`src/rtl/serial_port_router_if.sv`:
```
// Serial-frame router bundle: bit-rate enable, serial input and per-port enables in; routed payload and status out.
// Latency: pure wiring, no storage.
// Backpressure: none; the sink samples on enabled clock edges and cannot stall the link.
interface serial_port_router_if #(
   parameter int PORT_W = 2,
   parameter int LEN_W  = 4
);
   localparam int NP = 2**PORT_W;

   logic              clk_en;
   logic              ser_in;
   logic [NP-1:0]     port_en;
   logic              ser_out;
   logic [NP-1:0]     out_valid;
   logic [PORT_W-1:0] port_q;
   logic [LEN_W-1:0]  len_q;
   logic              busy;
   logic              done;
   logic              drop;

   // Router side
   modport slave (
      input  clk_en, ser_in, port_en,
      output ser_out, out_valid, port_q, len_q, busy, done, drop
   );

   // Serial source / sink side
   modport master (
      output clk_en, ser_in, port_en,
      input  ser_out, out_valid, port_q, len_q, busy, done, drop
   );
endinterface

```
`src/rtl/serial_port_router.sv`:
```
// Serial frame demux: start bit, port field, length field, payload routed to one of 2**PORT_W ports.
// Latency: payload bit k appears combinationally on ser_out in the k-th enabled DATA cycle; DONE follows the last bit.
// Backpressure: none; all state advances only on clk_en, disabled ports drop payload silently and flag it in DONE.
module serial_port_router #(
   parameter int PORT_W = 2,
   parameter int LEN_W  = 4
) (
   input logic              clk,
   input logic              rst,
   serial_port_router_if.slave bus
);
   localparam int NP    = 2**PORT_W;
   localparam int CNT_W = (PORT_W > LEN_W) ? PORT_W : LEN_W;

   typedef enum logic [2:0] {IDLE, PORT, LEN, DATA, DONE} state_t;

   state_t            state, state_nxt;
   logic [CNT_W-1:0]  bit_cnt;
   logic [LEN_W-1:0]  down_cnt;
   logic [PORT_W-1:0] port_reg;
   logic [LEN_W-1:0]  len_reg;
   logic              drop_reg;

   logic [PORT_W-1:0] port_shift;
   logic [LEN_W-1:0]  len_shift;
   logic              port_last;
   logic              len_last;

   // Fields arrive MSB first, so each new bit enters at the LSB end.
   assign port_shift = (port_reg << 1) | PORT_W'(bus.ser_in);
   assign len_shift  = (len_reg << 1) | LEN_W'(bus.ser_in);
   assign port_last  = (bit_cnt == CNT_W'(PORT_W - 1));
   assign len_last   = (bit_cnt == CNT_W'(LEN_W - 1));

   // State register; only enabled edges move the FSM.
   always_ff @(posedge clk or posedge rst) begin
      if (rst)
         state <= IDLE;
      else if (bus.clk_en)
         state <= state_nxt;
   end

   // Next-state decode; the length test uses the fully shifted field so a zero-length frame skips DATA.
   always_comb begin
      state_nxt = state;
      case (state)
         IDLE: if (!bus.ser_in) state_nxt = PORT;
         PORT: if (port_last) state_nxt = LEN;
         LEN:  if (len_last) state_nxt = (len_shift == '0) ? DONE : DATA;
         DATA: if (down_cnt == LEN_W'(1)) state_nxt = DONE;
         DONE: state_nxt = bus.ser_in ? IDLE : PORT;
         default: state_nxt = IDLE;
      endcase
   end

   // Datapath: field shifters, bit counter, payload down-counter and the drop flag.
   always_ff @(posedge clk or posedge rst) begin
      if (rst) begin
         bit_cnt  <= '0;
         down_cnt <= '0;
         port_reg <= '0;
         len_reg  <= '0;
         drop_reg <= 1'b0;
      end else if (bus.clk_en) begin
         case (state)
            IDLE, DONE: begin
               bit_cnt <= '0;
               // A new frame starts with a clean drop flag; the old value stays visible until then.
               if (state_nxt == PORT)
                  drop_reg <= 1'b0;
            end
            PORT: begin
               port_reg <= port_shift;
               bit_cnt  <= port_last ? '0 : bit_cnt + CNT_W'(1);
            end
            LEN: begin
               len_reg <= len_shift;
               if (len_last) begin
                  bit_cnt  <= '0;
                  // The enable is frozen here so port_en changes during DATA cannot affect this frame.
                  drop_reg <= ~bus.port_en[port_reg];
                  down_cnt <= len_shift;
               end else begin
                  bit_cnt <= bit_cnt + CNT_W'(1);
               end
            end
            DATA: down_cnt <= down_cnt - LEN_W'(1);
            default: ;
         endcase
      end
   end

   // Moore output decodes; ser_out is a gated pass-through of the line during DATA.
   assign bus.ser_out   = (state == DATA) ? bus.ser_in : 1'b0;
   assign bus.out_valid = (state == DATA && !drop_reg) ? (NP'(1) << port_reg) : '0;
   assign bus.port_q    = port_reg;
   assign bus.len_q     = len_reg;
   assign bus.busy      = (state == PORT) || (state == LEN) || (state == DATA);
   assign bus.done      = (state == DONE);
   assign bus.drop      = (state == DONE) && drop_reg;
endmodule

```
`src/flat_wrapper.sv`:
```
// flat-port wrapper written by rule: the top's interface ports become plain ports
module serial_port_router_flat 
#(
   parameter int PORT_W = 2,
   parameter int LEN_W  = 4
)
  (clk, rst, bus_clk_en, bus_ser_in, bus_port_en, bus_ser_out, bus_out_valid, bus_port_q, bus_len_q, bus_busy, bus_done, bus_drop);
  serial_port_router_if #(.PORT_W(PORT_W), .LEN_W(LEN_W)) bus_i ();
  input logic clk;
  input logic rst;
  input wire logic [$bits(bus_i.clk_en)-1:0] bus_clk_en;
  input wire logic [$bits(bus_i.ser_in)-1:0] bus_ser_in;
  input wire logic [$bits(bus_i.port_en)-1:0] bus_port_en;
  output wire logic [$bits(bus_i.ser_out)-1:0] bus_ser_out;
  output wire logic [$bits(bus_i.out_valid)-1:0] bus_out_valid;
  output wire logic [$bits(bus_i.port_q)-1:0] bus_port_q;
  output wire logic [$bits(bus_i.len_q)-1:0] bus_len_q;
  output wire logic [$bits(bus_i.busy)-1:0] bus_busy;
  output wire logic [$bits(bus_i.done)-1:0] bus_done;
  output wire logic [$bits(bus_i.drop)-1:0] bus_drop;
  assign bus_i.clk_en = bus_clk_en;
  assign bus_i.ser_in = bus_ser_in;
  assign bus_i.port_en = bus_port_en;
  assign bus_ser_out = bus_i.ser_out;
  assign bus_out_valid = bus_i.out_valid;
  assign bus_port_q = bus_i.port_q;
  assign bus_len_q = bus_i.len_q;
  assign bus_busy = bus_i.busy;
  assign bus_done = bus_i.done;
  assign bus_drop = bus_i.drop;
  serial_port_router #(.PORT_W(PORT_W), .LEN_W(LEN_W)) u_core (.clk(clk), .rst(rst), .bus(bus_i));
endmodule
```
`config.mk`:
```
export PLATFORM = ihp-sg13g2
export DESIGN_NAME = serial_port_router_flat
export DESIGN_NICKNAME = d
export VERILOG_FILES = /design/src/rtl/serial_port_router_if.sv /design/src/rtl/serial_port_router.sv /design/src/flat_wrapper.sv
export SDC_FILE = /design/constraint.sdc
export NUM_CORES = 1
export LEC_CHECK = 0
export ABC_AREA = 1
export BUFFER_PORTS_ARGS = -buffer_cell sg13g2_buf_2
export CAP_MARGIN = 20
export CORE_AREA = 20 20 83 86
export DETAILED_ROUTE_END_ITERATION = 10
export DIE_AREA = 0 0 103 106
export GPL_TIMING_DRIVEN = 0
export PLACE_DENSITY = 0.82
export REMOVE_ABC_BUFFERS = 1
export SYNTH_ARGS = -nofsm -noshare
export SYNTH_HDL_FRONTEND = slang
export SYNTH_SLANG_ARGS = --single-unit
```
`constraint.sdc`:
```
create_clock -name clk -period 2.4 [get_ports clk]
set_input_delay 0.12 -clock clk [delete_from_list [all_inputs] [get_ports clk]]
set_output_delay 0.12 -clock clk [all_outputs]
set_load 0.01 [all_outputs]
```
# Word level (Yosys, flattened, before mapping)
# Index checks and enable logic that the tools add are counted.
[totals]
register_bits = 18
in_bits = 8
out_inout_bits = 14
elab_cells = 58
[classes]
add_sub_neg = 2
magnitude_cmp = 1
n_eq_ne = 10
shifts = 1
n_mux = 19
bitwise = 3
reduce_logical = 16
[ops]
columns = ["cell", "n"]
rows = [
  ["$mux W4", 4],
  ["$mux W3", 5],
  ["$pmux W3 S5", 1],
  ["$pmux W4 S3", 1],
  ["$eq A4 B1 Y1 const B", 2],
  ["$pmux W4 S2", 1],
  ["$eq A3 B1 Y1 const B", 2],
  ["$eq A3 B2 Y1 const B", 2],
  ["$reduce_and A2 Y1", 3],
  ["$mux W1", 5],
  ["$add A4 B1 Y4 const B", 1],
  ["$eq A4 B2 Y1 const B", 1],
  ["$logic_not A4 Y1", 1],
  ["$ne A2 B1 Y1 const B", 2],
  ["$or A4 B1 Y4", 1],
  ["$reduce_and A4 Y1", 1],
  ["$reduce_bool A2 Y1", 2],
  ["$shl A1 B2 Y4 const A", 1],
  ["$sub A4 B1 Y4 const B", 1],
  ["$eq A3 B3 Y1 const B", 1],
  ["$logic_not A3 Y1", 1],
  ["$lt A2 B3 Y1 const B", 1],
  ["$reduce_and A3 Y1", 1],
  ["$reduce_bool A3 Y1", 1],
  ["8 further kinds", 10],
]

# Depth between registers and ports, before layout
# Gate-level depths: netlist (run 1).
[logic_depth]
word_depth = 8
ltp_mapped = 9
ltp_nobuf = 9

# Least setup slack after synthesis (run 1)
# Ideal clock, no wire load.
[synth_path]
path_type = "register to register"
start = "reg u_core.state[1]"
end = "reg u_core.down_cnt[1]"
setup_ns = 0.127
arrival_ns = 0.693
t_required_ns = 2.273
setup_slack_ns = 1.581
path_stages_with_launch = 8
n_path_buf = 1
period_less_slack_ns = 0.819
path_cell_list = "dfrbpq_1 -> inv_4 -> nor2_2 -> nand2_2 -> buf_2 -> o21ai_1 -> nand2_1 -> o21ai_1"
[synth_between]
elab_chain_cells = 3
elab_cells_between_ends = 6
classes_between = "eq/ne (3); mux (1); reduce/logical (2)"
[synth_rtl]
columns = ["item", "line", "text"]
rows = [
  ["start: declaration", "serial_port_router.sv:17", "state_t state, state_nxt;"],
  ["start signal: assignment", "serial_port_router.sv:40", "state <= state_nxt;"],
  ["$eq A3 B2 Y1", "serial_port_router.sv:65", "case (state)"],
  ["$ne A2 B1 Y1 (no line) or $reduce_bool A2 Y1 (tied branches)", "--", ""],
  ["$reduce_and A3 Y1 (no line)", "--", ""],
  ["end signal: assignment", "serial_port_router.sv:82", "down_cnt <= len_shift;"],
  ["end signal: assignment", "serial_port_router.sv:87", "DATA: down_cnt <= down_cnt - LEN_W'(1);"],
  ["end: declaration", "serial_port_router.sv:19", "logic [LEN_W-1:0] down_cnt;"],
]
# Parallel ways exist; a longest one is shown, timed or not.
# A chain may end at the register's enable or synchronous reset.

# Worst setup path in the final report (run 1)
[layout_path]
start = "reg u_core.state[1]"
end = "out bus_out_valid[3]"
[layout_between]
elab_chain_cells = 3
[layout_rtl]
columns = ["item", "line", "text"]
rows = [
  ["$eq A3 B2 Y1", "serial_port_router.sv:95", "assign bus.out_valid = (state == DATA && !drop_reg) ? (NP'(1) << port_reg) : '0;"],
  ["$logic_and A1 B1 Y1", "serial_port_router.sv:95", ""],
  ["$mux W4", "serial_port_router.sv:95", ""],
  ["end: declaration", "flat_wrapper.sv:15", "output wire logic [$bits(bus_i.out_valid)-1:0] bus_out_valid;"],
]
# No other way between the ends.

==> results.md, run 1 <==
* Outcome: finished clean
* Reg-to-reg critical path startpoint: u_core.state[1]
* Nets at 195
* DR DRC count at 0
* Cell area power density at 496.3 nW/um^2
* CP max FO at 8
* Critical path origin: u_core.state[1]
* Pin count of the biggest net entering global routing at 9
* CTS Buffer Depth at 2
* Htree depth at 2
* Hold Fails Final Rpt at 0
* GR Layer Usage Metal2 at 0.1508
* Drt first pass iters at 4
* Chip height at 106 um
* Root buf cell: buf_2
* Internal power at 0.7587 mW
* Iteration-0 DRC Markers at 95
* RSZ-0062 raised after global routing: no
* Wire per inst at 20.61 um
* Critical path cell sequence: inv_4 > nor2_2 > nand2_2 > buf_1 > nor4_1 > buf_2
* Placed cell area at 2235 sq um
* Cell area after layout at 2292 sq um
* GPL Wtd Cong at 0.4779
* Later-pin clock latency in the skew report at 0.19 ns
* Metal3 usage at 0.07077
* Worst-path cell with the longest stage delay: dfrbpq_1
* Sw Share at 0.3328
* TritonCTS Buffers at 5
* Slew at the pin closest to its max-slew limit at 0.2276 ns
* Crit path to: bus_out_valid[3]
* Final ANT Viol Nets at 0
* DR vias at 1112
* Leakage at 101.3 nW
* P_sw at 0.3785 mW
* Worst vdd ir at 4611 uV
* CP arrival at 1.02 ns
* Vias in the first global route at 1043
* Grt ovf at 0
* Die Wd at 103 um
* Post-cts sizing count at 0
* Worst Setup End Kind: output pin
* Setup_tns at 0 ns
* CP peak stage delay at 0.24 ns
* Area added between synthesis and finish at 13.48%
* Worst setup SP type: flip-flop
* Tightest Hold Check Type: in -> reg
* Reg2reg path depth at 10
* Slew Limit Headroom at 0.9092
* Required time worst endpoint at 2.28 ns
* CTS tree: done
* Sequential area share after synthesis at 0.4367
* Share of layout cells above drive strength 1 at 0.1872
* Setup Viol. Count Final at 0
* Max-fanout violation count at 0
* Antenna cells at 0
* Port Buf Inserts at 21
* Crit path kind: reg -> out
* Vias/cell at 5.947
* Average cell area after synthesis at 13.03 sq um
* Period utilisation layout at 0.4757
* GR Util All Layers at 0.05231
* Initial antenna violation count at 0
* Hpwl dp at 3.103 mm
* Clock-pin slew on the worst setup and hold paths at 0.05 ns
* Die area at 10920 sq um
* Yosys warns at 1
* Clk_skew at 0.003858 ns
* Cell variety after synth at 25
* Post-synthesis cell count at 155
* Core ar. at 3774 sq um
* Tap cells at 0
* Site Rows at 16
* Reg2reg end: u_core.down_cnt[3]
* Setup bufs post-CTS at 0
* GR Util Metal4 at 0
* Max Clk Rate at 875.8 MHz
* First-pass GRT wire length at 6.271 mm
* Hold_buf cts at 0
* #FFs+latches synth at 18
* Seq pwr share at 0.566
* Cell Area, Synth at 2019 sq um
* Reg2Reg Setup Slack at 1.32 ns
* Combinational Power Share at 0.338
* Max Cap Viol at 0
* Clock Power Share at 0.096
* # IOs at 22
* Busiest grt layer: Metal2
* Final wirelength at 3.855 mm
* Clock sink count at 18
* Max Transition Viols Final at 0
* Post-route minimum period at 1.142 ns
* Starting density of the core at 0.5351
power groups by stage:
stage                     Sequential, mW  Clock [mW]  Combinational (mW)
after floorplan                    0.641           0               0.261
after global placement             0.647           0               0.364
after detailed placement           0.652           0               0.381
after CTS                          0.643       0.113               0.385
after global routing               0.656       0.128               0.433
final                              0.644       0.109               0.384
synthesized netlist by cell type (all sizes together):
cell	instances	area, sq um
nand2b	1	9.072
buf	2	18.14
nand3b	2	25.40
nor3	3	34.47
dfrbpq	18	881.8
xnor2	1	14.52
nor2b	3	30.84
mux2	1	18.14
a21oi	8	78.02
nand2	40	304.8
nand3	12	108.9
and2	2	18.14
nor4	4	43.55
and3	1	12.70
o21ai	11	99.79
nor2	23	170.6
nand4	2	21.77
xor2	1	14.52
inv	20	114.3
cells by family (layout without fill, tap and decap cells):
| kind of cell | Yosys count | in the layout | share of synthesized area |
|---|---|---|---|
| xor+xnor | 2 | 2 | 0.01438 |
| flops | 18 | 18 | 0.4367 |
| simple gates | 93 | 93 | 0.3863 |
| buf+inv | 22 | 54 | 0.06559 |
| mux | 1 | 1 | 0.008985 |
| compound gates | 19 | 19 | 0.08805 |
worst min path at each step:
| stage | startpoint | endpoint | slack, ns | depth (start not counted) |
|---|---|---|---|---|
| after floorplan | bus_clk_en | u_core.state[2] | 0.23 | 2 |
| after global placement | u_core.bit_cnt[2] | u_core.bit_cnt[2] | 0.28 | 2 |
| after detailed placement | u_core.bit_cnt[2] | u_core.bit_cnt[2] | 0.30 | 2 |
| after CTS | bus_ser_in | u_core.down_cnt[0] | 0.16 | 3 |
| after global routing | bus_ser_in | u_core.down_cnt[0] | 0.18 | 3 |
| final | bus_ser_in | u_core.down_cnt[0] | 0.17 | 3 |
critical path: cells and delay by family (launching register included):
family | cells | cell delay (ns)
buffers and inverters | 3 | 0.31
AND/OR/NAND/NOR | 3 | 0.28
flip-flops | 1 | 0.24
through the flow:
stage	utilization	setup slack [ns]	power (mW)	hold WS [ns]	cells
2_1_floorplan	-	1.537	0.9011	0.2274	153
3_3_place_gp	0.5808	1.425	1.011	0.2837	174
3_5_place_dp	0.5923	1.332	1.032	0.2959	180
4_1_cts	0.6072	1.237	1.141	0.1615	187
5_1_grt	0.6072	1.144	1.216	0.1816	187
6_report	0.6072	1.258	1.137	0.1670	187
layer usage:
layer,share of wire,vias up,wire length [um]
Metal1,-,575,-
Metal2,0.60,492,2296
Metal3,0.36,45,1407
Metal4,0.039,0,151
Metal5,0,-,0
cell type report:
cell class,count,area [sq um]
clock buffers,5,45.36
clock inverters,2,10.89
fillers,216,1482
inverters,20,114.3
multi-input cells,115,1005
flip-flops and latches,18,881.8
repair buffers,27,234.1
cell usage in the layout, fill, tap and decap left out:
cell      count
nor2b_1       2
nor2_1       22
xor2_1        1
nand2_2       4
nand3_1      12
nor2b_2       1
nor2_2        1
a21oi_2       1
nand2b_1      1
nand2_1      36
and3_1        1
o21ai_1      11
nor3_2        1
a21oi_1       7
nor3_1        2
and2_1        2
nor4_1        4
dfrbpq_1     18
buf_1         6
xnor2_1       1
mux2_1        1
inv_1        21
inv_4         1
buf_2        26
nand4_1       2
nand3b_1      2
No activity file was read; power rests on OpenSTA's default activity.
==> run 2, diff against run 1 <==
--- a/config.mk
+++ b/config.mk
@@ -5,14 +5,14 @@
 export SDC_FILE = /design/constraint.sdc
 export NUM_CORES = 1
 export LEC_CHECK = 0
-export ABC_AREA = 1
+export ABC_AREA = 0
 export BUFFER_PORTS_ARGS = -buffer_cell sg13g2_buf_2
 export CAP_MARGIN = 20
 export CORE_AREA = 20 20 83 86
 export DETAILED_ROUTE_END_ITERATION = 10
 export DIE_AREA = 0 0 103 106
 export GPL_TIMING_DRIVEN = 0
-export PLACE_DENSITY = 0.82
+export PLACE_DENSITY = 0.85
 export REMOVE_ABC_BUFFERS = 1
 export SYNTH_ARGS = -nofsm -noshare
 export SYNTH_HDL_FRONTEND = slang
==> constraint.sdc (replaced) <==
create_clock -name clk -period 1.1 [get_ports clk]
set_input_delay 0.055 -clock clk [delete_from_list [all_inputs] [get_ports clk]]
set_output_delay 0.055 -clock clk [all_outputs]
set_load 0.01 [all_outputs]
==> run 2 against run 1 <==
Worst setup slack lost 1.2 ns. Critical path type unchanged. Clock power grew 130%. Highest routed layer unchanged. Sequential share of layout area shrank 3.2 points. Power grew 140%. Synthesized area grew 5.8%. Combinational power grew to 2.9 times the previous value.
==> results.md, run 2 <==
* Outcome: finished clean (unchanged)
* Share of layout cells above drive strength 1 at 0.2376 (was 0.1872)
* Later-pin clock latency in the skew report at 0.20 ns (was 0.19 ns)
* Die area at 10920 sq um (unchanged)
* Hpwl dp at 3.410 mm (was 3.103 mm)
* Grt ovf at 0 (unchanged)
* Hold Path Depth at 3 (unchanged)
* Root buf cell: buf_2 (unchanged)
* Vias/cell at 7.376 (was 5.947)
* Total stage count of the critical path at 5 (was 6)
* Pin count of the biggest net entering global routing at 9 (unchanged)
* Hold Fails Final Rpt at 0 (unchanged)
* Worst-path cell with the longest stage delay: dfrbpq_2 (was dfrbpq_1)
* Synth area leaders: dfrbpq_1 (41%), o21ai_1 (7.6%), a21oi_1 (4.7%) (was dfrbpq_1 (44%), nand2_1 (13%), nor2_1 (7.9%))
* Site Rows at 16 (unchanged)
* Leading area contributor after synthesis: dfrbpq_1 (unchanged)
* Crit path kind: reg -> out (unchanged)
* GR Layer Usage Metal2 at 0.1632 (was 0.1508)
* Yosys warns at 1 (unchanged)
* Tap cells at 0 (unchanged)
* CTS Buffer Depth at 2 (unchanged)
* Core ar. at 3774 sq um (unchanged)
* Worst Setup End Kind: output pin (unchanged)
* TritonCTS Buffers at 5 (unchanged)
* Leakage at 96.10 nW (was 101.3 nW)
* Sequential area share after synthesis at 0.4126 (was 0.4367)
* Reg2reg path depth at 6 (was 10)
* CP arrival at 0.99 ns (was 1.02 ns)
* Final Util at 0.6659 (was 0.6072)
* First-pass GRT wire length at 7.336 mm (was 6.271 mm)
* Iteration-0 DRC Markers at 174 (was 95)
* Max Cap Viol at 0 (unchanged)
* # IOs at 22 (unchanged)
* CTS tree: done (unchanged)
* Worst setup SP type: flip-flop (unchanged)
* Chip height at 106 um (unchanged)
* Commonest non-fill, non-tap cell in the layout: buf_2 (was nand2_1)
* Cell variety after synth at 30 (was 25)
* Initial antenna violation count at 0 (unchanged)
* GR Util All Layers at 0.06146 (was 0.05231)
* Yosys top cell area share at 0.4126 (was 0.4367)
* #FFs+latches synth at 18 (unchanged)
* Slew Limit Headroom at 0.8908 (was 0.9092)
* Max Transition Viols Final at 0 (unchanged)
* Cell Area, Synth at 2137 sq um (was 2019 sq um)
* Final wirelength at 5.130 mm (was 3.855 mm)
* Vias in the first global route at 1177 (was 1043)
* Post-synthesis cell count at 140 (was 155)
* Commonest cells in the netlist: dfrbpq_1 (18), o21ai_1 (18), a21oi_1 (11) (was nand2_1 (36), nor2_1 (22), inv_1 (19))
* CP peak stage delay at 0.22 ns (was 0.24 ns)
* Port Buf Inserts at 21 (unchanged)
* Die Wd at 103 um (unchanged)
* Most frequent cells in the layout: buf_2 (28), o21ai_1 (18), dfrbpq_1 (15) (was nand2_1 (36), buf_2 (26), nor2_1 (22))
* Clk_skew at 0.01169 ns (was 0.003858 ns)
* Area added between synthesis and finish at 17.57% (was 13.48%)
* Average cell area after synthesis at 15.27 sq um (was 13.03 sq um)
* Antenna cells at 0 (unchanged)
* Place WS at -0.2122 ns (was 1.332 ns)
* Post-synth top flop: dfrbpq_1 (unchanged)
* Cell area power density at 1107 nW/um^2 (was 496.3 nW/um^2)
* GPL Wtd Cong at 0.5969 (was 0.4779)
* RSZ-0062 raised after global routing: yes (was no)
* CP max FO at 7 (was 8)
* Drt first pass iters at 5 (was 4)
* Critical path's top delay family: buffers and inverters (unchanged)
* Clock-pin slew on the worst setup and hold paths at 0.06 ns (was 0.05 ns)
* Final ANT Viol Nets at 0 (unchanged)
* Period utilisation layout at 0.9495
* Htree depth at 2 (unchanged)
* Final WS setup at 0.05559 ns (was 1.258 ns)
* Cell mode on critical path: buf_2
* Max-fanout violation count at 0 (unchanged)
* Wire per inst at 28.34 um (was 20.61 um)
* Clock sink count at 18 (unchanged)
* Starting density of the core at 0.5663 (was 0.5351)
* DR DRC count at 0 (unchanged)
* Slew at the pin closest to its max-slew limit at 0.2737 ns (was 0.2276 ns)
* Tightest Hold Check Type: in -> reg (unchanged)
* GR Util Metal4 at 0.001839 (was 0)
* Setup Viol. Count Final at 0 (unchanged)
* Busiest grt layer: Metal2 (unchanged)
* WP buf/inv at 3 (unchanged)
* Nets at 189 (was 195)
* Critical path cell sequence: buf_8 > nand3b_1 > buf_2 > nor4_2 > buf_2 (was inv_4 > nor2_2 > nand2_2 > buf_1 > nor4_1 > buf_2)
* Metal3 usage at 0.09184 (was 0.07077)
* Required time worst endpoint at 1.04 ns (was 2.28 ns)
* DR vias at 1335 (was 1112)
* Worst vdd ir at 11620 uV (was 4611 uV)
* Post-route minimum period at 1.044 ns
* Max Clk Rate at 957.5 MHz
run 2: changes by cell type in the layout (fill, tap and decap cells not counted), moves of 6 or more:
| cell | change |
|---|---|
| nand2_1 | -30 |
| inv_1 | -12 |
| nor2_1 | -12 |
| nand3_1 | -9 |
| buf_1 | +8 |
| o21ai_1 | +7 |
| nand2b_1 | +6 |
run 2: through the flow:
stage	power (mW)	instance area [sq um]	setup TNS [ns]	instances	hold slack (ns)
2_1_floorplan	2.014	2034	0	133	0.1506
3_3_place_gp	2.270	2224	-0.6570	154	0.2907
3_5_place_dp	2.373	2304	-2.553	165	0.2860
4_1_cts	2.678	2440	0	175	0.08124
5_1_grt	2.917	2513	-0.05447	181	0.08600
6_report	2.781	2513	0	181	0.08979
run 2: cell families (layout without fill, tap and decap cells):
logic type | Yosys count | after routing | share of synthesized area
simple gates | 64 | 64 | 0.2886
buf+inv | 15 | 56 | 0.06961
mux | 5 | 5 | 0.05179
xor+xnor | 1 | 1 | 0.006792
compound gates | 37 | 37 | 0.1706
flops | 18 | 18 | 0.4126
run 2: final timing paths:
check / to / slack [ns] / startpoint
min in group asynchronous: u_core.state[1] / 0.23 / rst
min reg2reg: u_core.down_cnt[3] / 0.31 / u_core.down_cnt[3]
max reg2reg: u_core.bit_cnt[2] / 0.06 / u_core.state[2]
min: u_core.bus.port_q[0] / 0.09 / bus_ser_in
max: bus_out_valid[3] / 0.06 / u_core.state[1]
max in group asynchronous: u_core.down_cnt[0] / 0.56 / rst
run 2: layout make-up:
cell class              count  area, sq um
flip-flops and latches     18        887.2
repair buffers             41        395.5
multi-input cells         107         1129
inverters                   8        45.36
clock buffers               5        45.36
fillers                   176         1261
clock inverters             2        10.89
run 2: repair_timing:
action	CTS	global route
setup endpoints to repair	22	12
pin swaps	1	2
setup buffers	5	7
hold buffers	0	0
hold endpoints to repair	0	0
gates resized for setup	10	5
run 2: report_power, final:
group	internal, mW	switching, mW
sequential	1.23	0.210
combinational	0.490	0.605
clock	0.0960	0.153
run 2: worst min-delay path, stage by stage:
cell and delay [ns]:
buf_2 0.11, nand2_1 0.05, o21ai_1 0.04
run 2: metal layers:
metal	routed length [um]	vias to the layer above	share of wire
Metal4	601	0	0.12
Metal3	2114	119	0.41
Metal2	2414	610	0.47
Metal1	-	606	-
Metal5	0	-	0
==> run 3, diff against run 2 <==
--- a/config.mk
+++ b/config.mk
@@ -6,13 +6,13 @@
 export NUM_CORES = 1
 export LEC_CHECK = 0
 export ABC_AREA = 0
-export BUFFER_PORTS_ARGS = -buffer_cell sg13g2_buf_2
 export CAP_MARGIN = 20
 export CORE_AREA = 20 20 83 86
 export DETAILED_ROUTE_END_ITERATION = 10
 export DIE_AREA = 0 0 103 106
+export DONT_BUFFER_PORTS = 1
 export GPL_TIMING_DRIVEN = 0
-export PLACE_DENSITY = 0.85
+export PLACE_DENSITY = 0.78
 export REMOVE_ABC_BUFFERS = 1
 export SYNTH_ARGS = -nofsm -noshare
 export SYNTH_HDL_FRONTEND = slang
==> run 3 against run 2 <==
Die area unchanged. Clock-buffer cell count unchanged. Clock power decreased by 4%. Power decreased by 6.7%. Sequential share of layout area increased by 2.7 points. Highest routed layer unchanged. Critical endpoint is now u_core.drop_reg.
==> results.md, run 3 (synthesis gave the netlist of run 2 again) <==
* Nets at 164 (was 189)
* RSZ-0062 raised after global routing: no (was yes)
* TritonCTS Buffers at 5 (unchanged)
* Crit path kind: reg -> reg (was reg -> out)
* Max Cap Viol at 0 (unchanged)
* Worst setup SP type: flip-flop (unchanged)
* Worst Setup End Kind: flip-flop (was output pin)
* Crit path to: u_core.drop_reg (was bus_out_valid[3])
* DR DRC count at 0 (unchanged)
* Most frequent cells in the layout: o21ai_1 (18), dfrbpq_1 (15), a21oi_1 (11) (was buf_2 (28), o21ai_1 (18), dfrbpq_1 (15))
* Root buf cell: buf_2 (unchanged)
* Chip height at 106 um (unchanged)
* Die area at 10920 sq um (unchanged)
* Wire per inst at 27.29 um (was 28.34 um)
* Final ANT Viol Nets at 0 (unchanged)
* Initial antenna violation count at 0 (unchanged)
* Required time worst endpoint at 1.18 ns (was 1.04 ns)
* Max Transition Viols Final at 0 (unchanged)
* Tightest Hold Check Type: in -> reg (unchanged)
* Starting density of the core at 0.5663 (unchanged)
* Die Wd at 103 um (unchanged)
* Outcome: finished clean (unchanged)
* GPL Wtd Cong at 0.5490 (was 0.5969)
* Later-pin clock latency in the skew report at 0.19 ns (was 0.20 ns)
* Tap cells at 0 (unchanged)
* Period utilisation layout at 0.9216 (was 0.9495)
* Worst vdd ir at 5495 uV (was 11620 uV)
* Hpwl dp at 3.030 mm (was 3.410 mm)
* CP peak stage delay at 0.24 ns (was 0.22 ns)
* CP arrival at 1.09 ns (was 0.99 ns)
* Reg2reg end: u_core.drop_reg (was u_core.bit_cnt[2])
* Site Rows at 16 (unchanged)
* CTS Buffer Depth at 2 (unchanged)
* Max Clk Rate at 986.5 MHz (was 957.5 MHz)
* Slew at the pin closest to its max-slew limit at 0.2280 ns (was 0.2737 ns)
* Area added between synthesis and finish at 9.083% (was 17.57%)
* WHS at 0.03296 ns (was 0.08979 ns)
* Vias in the first global route at 1058 (was 1177)
* Total power at 2.595 mW (was 2.781 mW)
* Clk_skew at 0.01036 ns (was 0.01169 ns)
* Worst-path cell with the longest stage delay: dfrbpq_2 (unchanged)
* Slew Limit Headroom at 0.9091 (was 0.8908)
* Pin count of the biggest net entering global routing at 9 (unchanged)
* Reg-to-reg critical path startpoint: u_core.state[2] (unchanged)
* Setup Viol. Count Final at 0 (unchanged)
* # IOs at 22 (unchanged)
* Reg2Reg Setup Slack at 0.09 ns (was 0.06 ns)
* Port Buf Inserts at 0 (was 21)
* CP max FO at 8 (was 7)
* Post-route minimum period at 1.014 ns (was 1.044 ns)
* Reg2reg path depth at 6 (unchanged)
* Hold Path Depth at 2 (was 3)
* Leakage at 100.7 nW (was 96.10 nW)
* Share of layout cells above drive strength 1 at 0.1859 (was 0.2376)
* Drt first pass iters at 4 (was 5)
* DR vias at 1110 (was 1335)
* Critical path origin: u_core.state[2] (was u_core.state[1])
* CTS tree: done (unchanged)
* Core ar. at 3774 sq um (unchanged)
* Hold Fails Final Rpt at 0 (unchanged)
* Grt ovf at 0 (unchanged)
* Clock-pin slew on the worst setup and hold paths at 0.06 ns (about the same)
* Commonest non-fill, non-tap cell in the layout: o21ai_1 (was buf_2)
* Final wirelength at 4.258 mm (was 5.130 mm)
* GR Util All Layers at 0.05683 (was 0.06146)
* Antenna cells at 0 (unchanged)
* First-pass GRT wire length at 6.681 mm (was 7.336 mm)
* Clock sink count at 18 (unchanged)
* Final Util at 0.6178 (was 0.6659)
* Cell area power density at 1113 nW/um^2 (was 1107 nW/um^2)
* Fill cells at 197 (was 176)
* Htree depth at 2 (unchanged)
* Critical path cell sequence: buf_8 > nand3b_1 > buf_4 > buf_1 > nor4_1 > a21o_1 (was buf_8 > nand3b_1 > buf_2 > nor4_2 > buf_2)
* Iteration-0 DRC Markers at 132 (was 174)
* Vias/cell at 7.115 (was 7.376)
* Max-fanout violation count at 0 (unchanged)
[run 3: worst max-delay path: cells and delay by family, from the launching register on]
kind / cells / cell delay (ns)
flip-flops: 1 / 0.24
AO/OA/AOI/OAI: 1 / 0.10
buffers and inverters: 3 / 0.30
AND/OR/NAND/NOR: 2 / 0.26
[run 3: metrics by stage]
stage          setup slack [ns]  std cells  setup TNS, ns  area [sq um]
3_5_place_dp            -0.2316        143         -2.642          2107
3_3_place_gp            -0.1210        133        -0.9624          2034
5_1_grt                0.004187        156              0          2332
2_1_floorplan           0.08489        133              0          2034
4_1_cts                0.002376        155              0          2308
6_report                0.08629        156              0          2332
[run 3: power breakdown]
part	internal (mW)	switching [mW]	total (mW)
Sequential	1.23	0.249	1.48
Clock	0.0958	0.143	0.239
Combinational	0.382	0.497	0.880
Total	1.71	0.889	2.59
[run 3: worst min-delay path by stage]
stage               startpoint              endpoint  slack, ns
floorplan           bus_ser_in  u_core.bus.port_q[0]       0.15
finish              bus_ser_in    u_core.down_cnt[0]       0.03
CTS                 bus_ser_in    u_core.down_cnt[0]       0.02
global placement    bus_ser_in  u_core.bus.port_q[0]       0.16
detailed placement  bus_ser_in  u_core.bus.port_q[0]       0.16
global route        bus_ser_in    u_core.down_cnt[0]       0.04
[run 3: area by class of cell]
cell class	count	area, sq um	share of cell area
inverters	8	45.36	0.01946
clock inverters	2	10.89	0.004669
multi-input cells	107	1163	0.4988
repair buffers	16	179.6	0.07704
flip-flops and latches	18	887.2	0.3805
clock buffers	5	45.36	0.01946
[run 3: metal layers]
layer / track usage / vias up / wire length (um)
Metal5: 0 / - / 0
Metal4: 0.001839 / 0 / 292
Metal3: 0.08920 / 61 / 1953
Metal2: 0.1448 / 499 / 2012
Metal1: - / 550 / -
[run 3: timing repair]
| action | 4_1_cts | 5_1_grt |
|---|---|---|
| pin swaps | 2 | 3 |
| setup buffers | 4 | 3 |
| gates resized for setup | 10 | 7 |
| endpoints found under the setup margin | 21 | 19 |
| hold buffers | 2 | 0 |
| endpoints found under the hold margin | 3 | 0 |
| cloned | 0 | 0 |
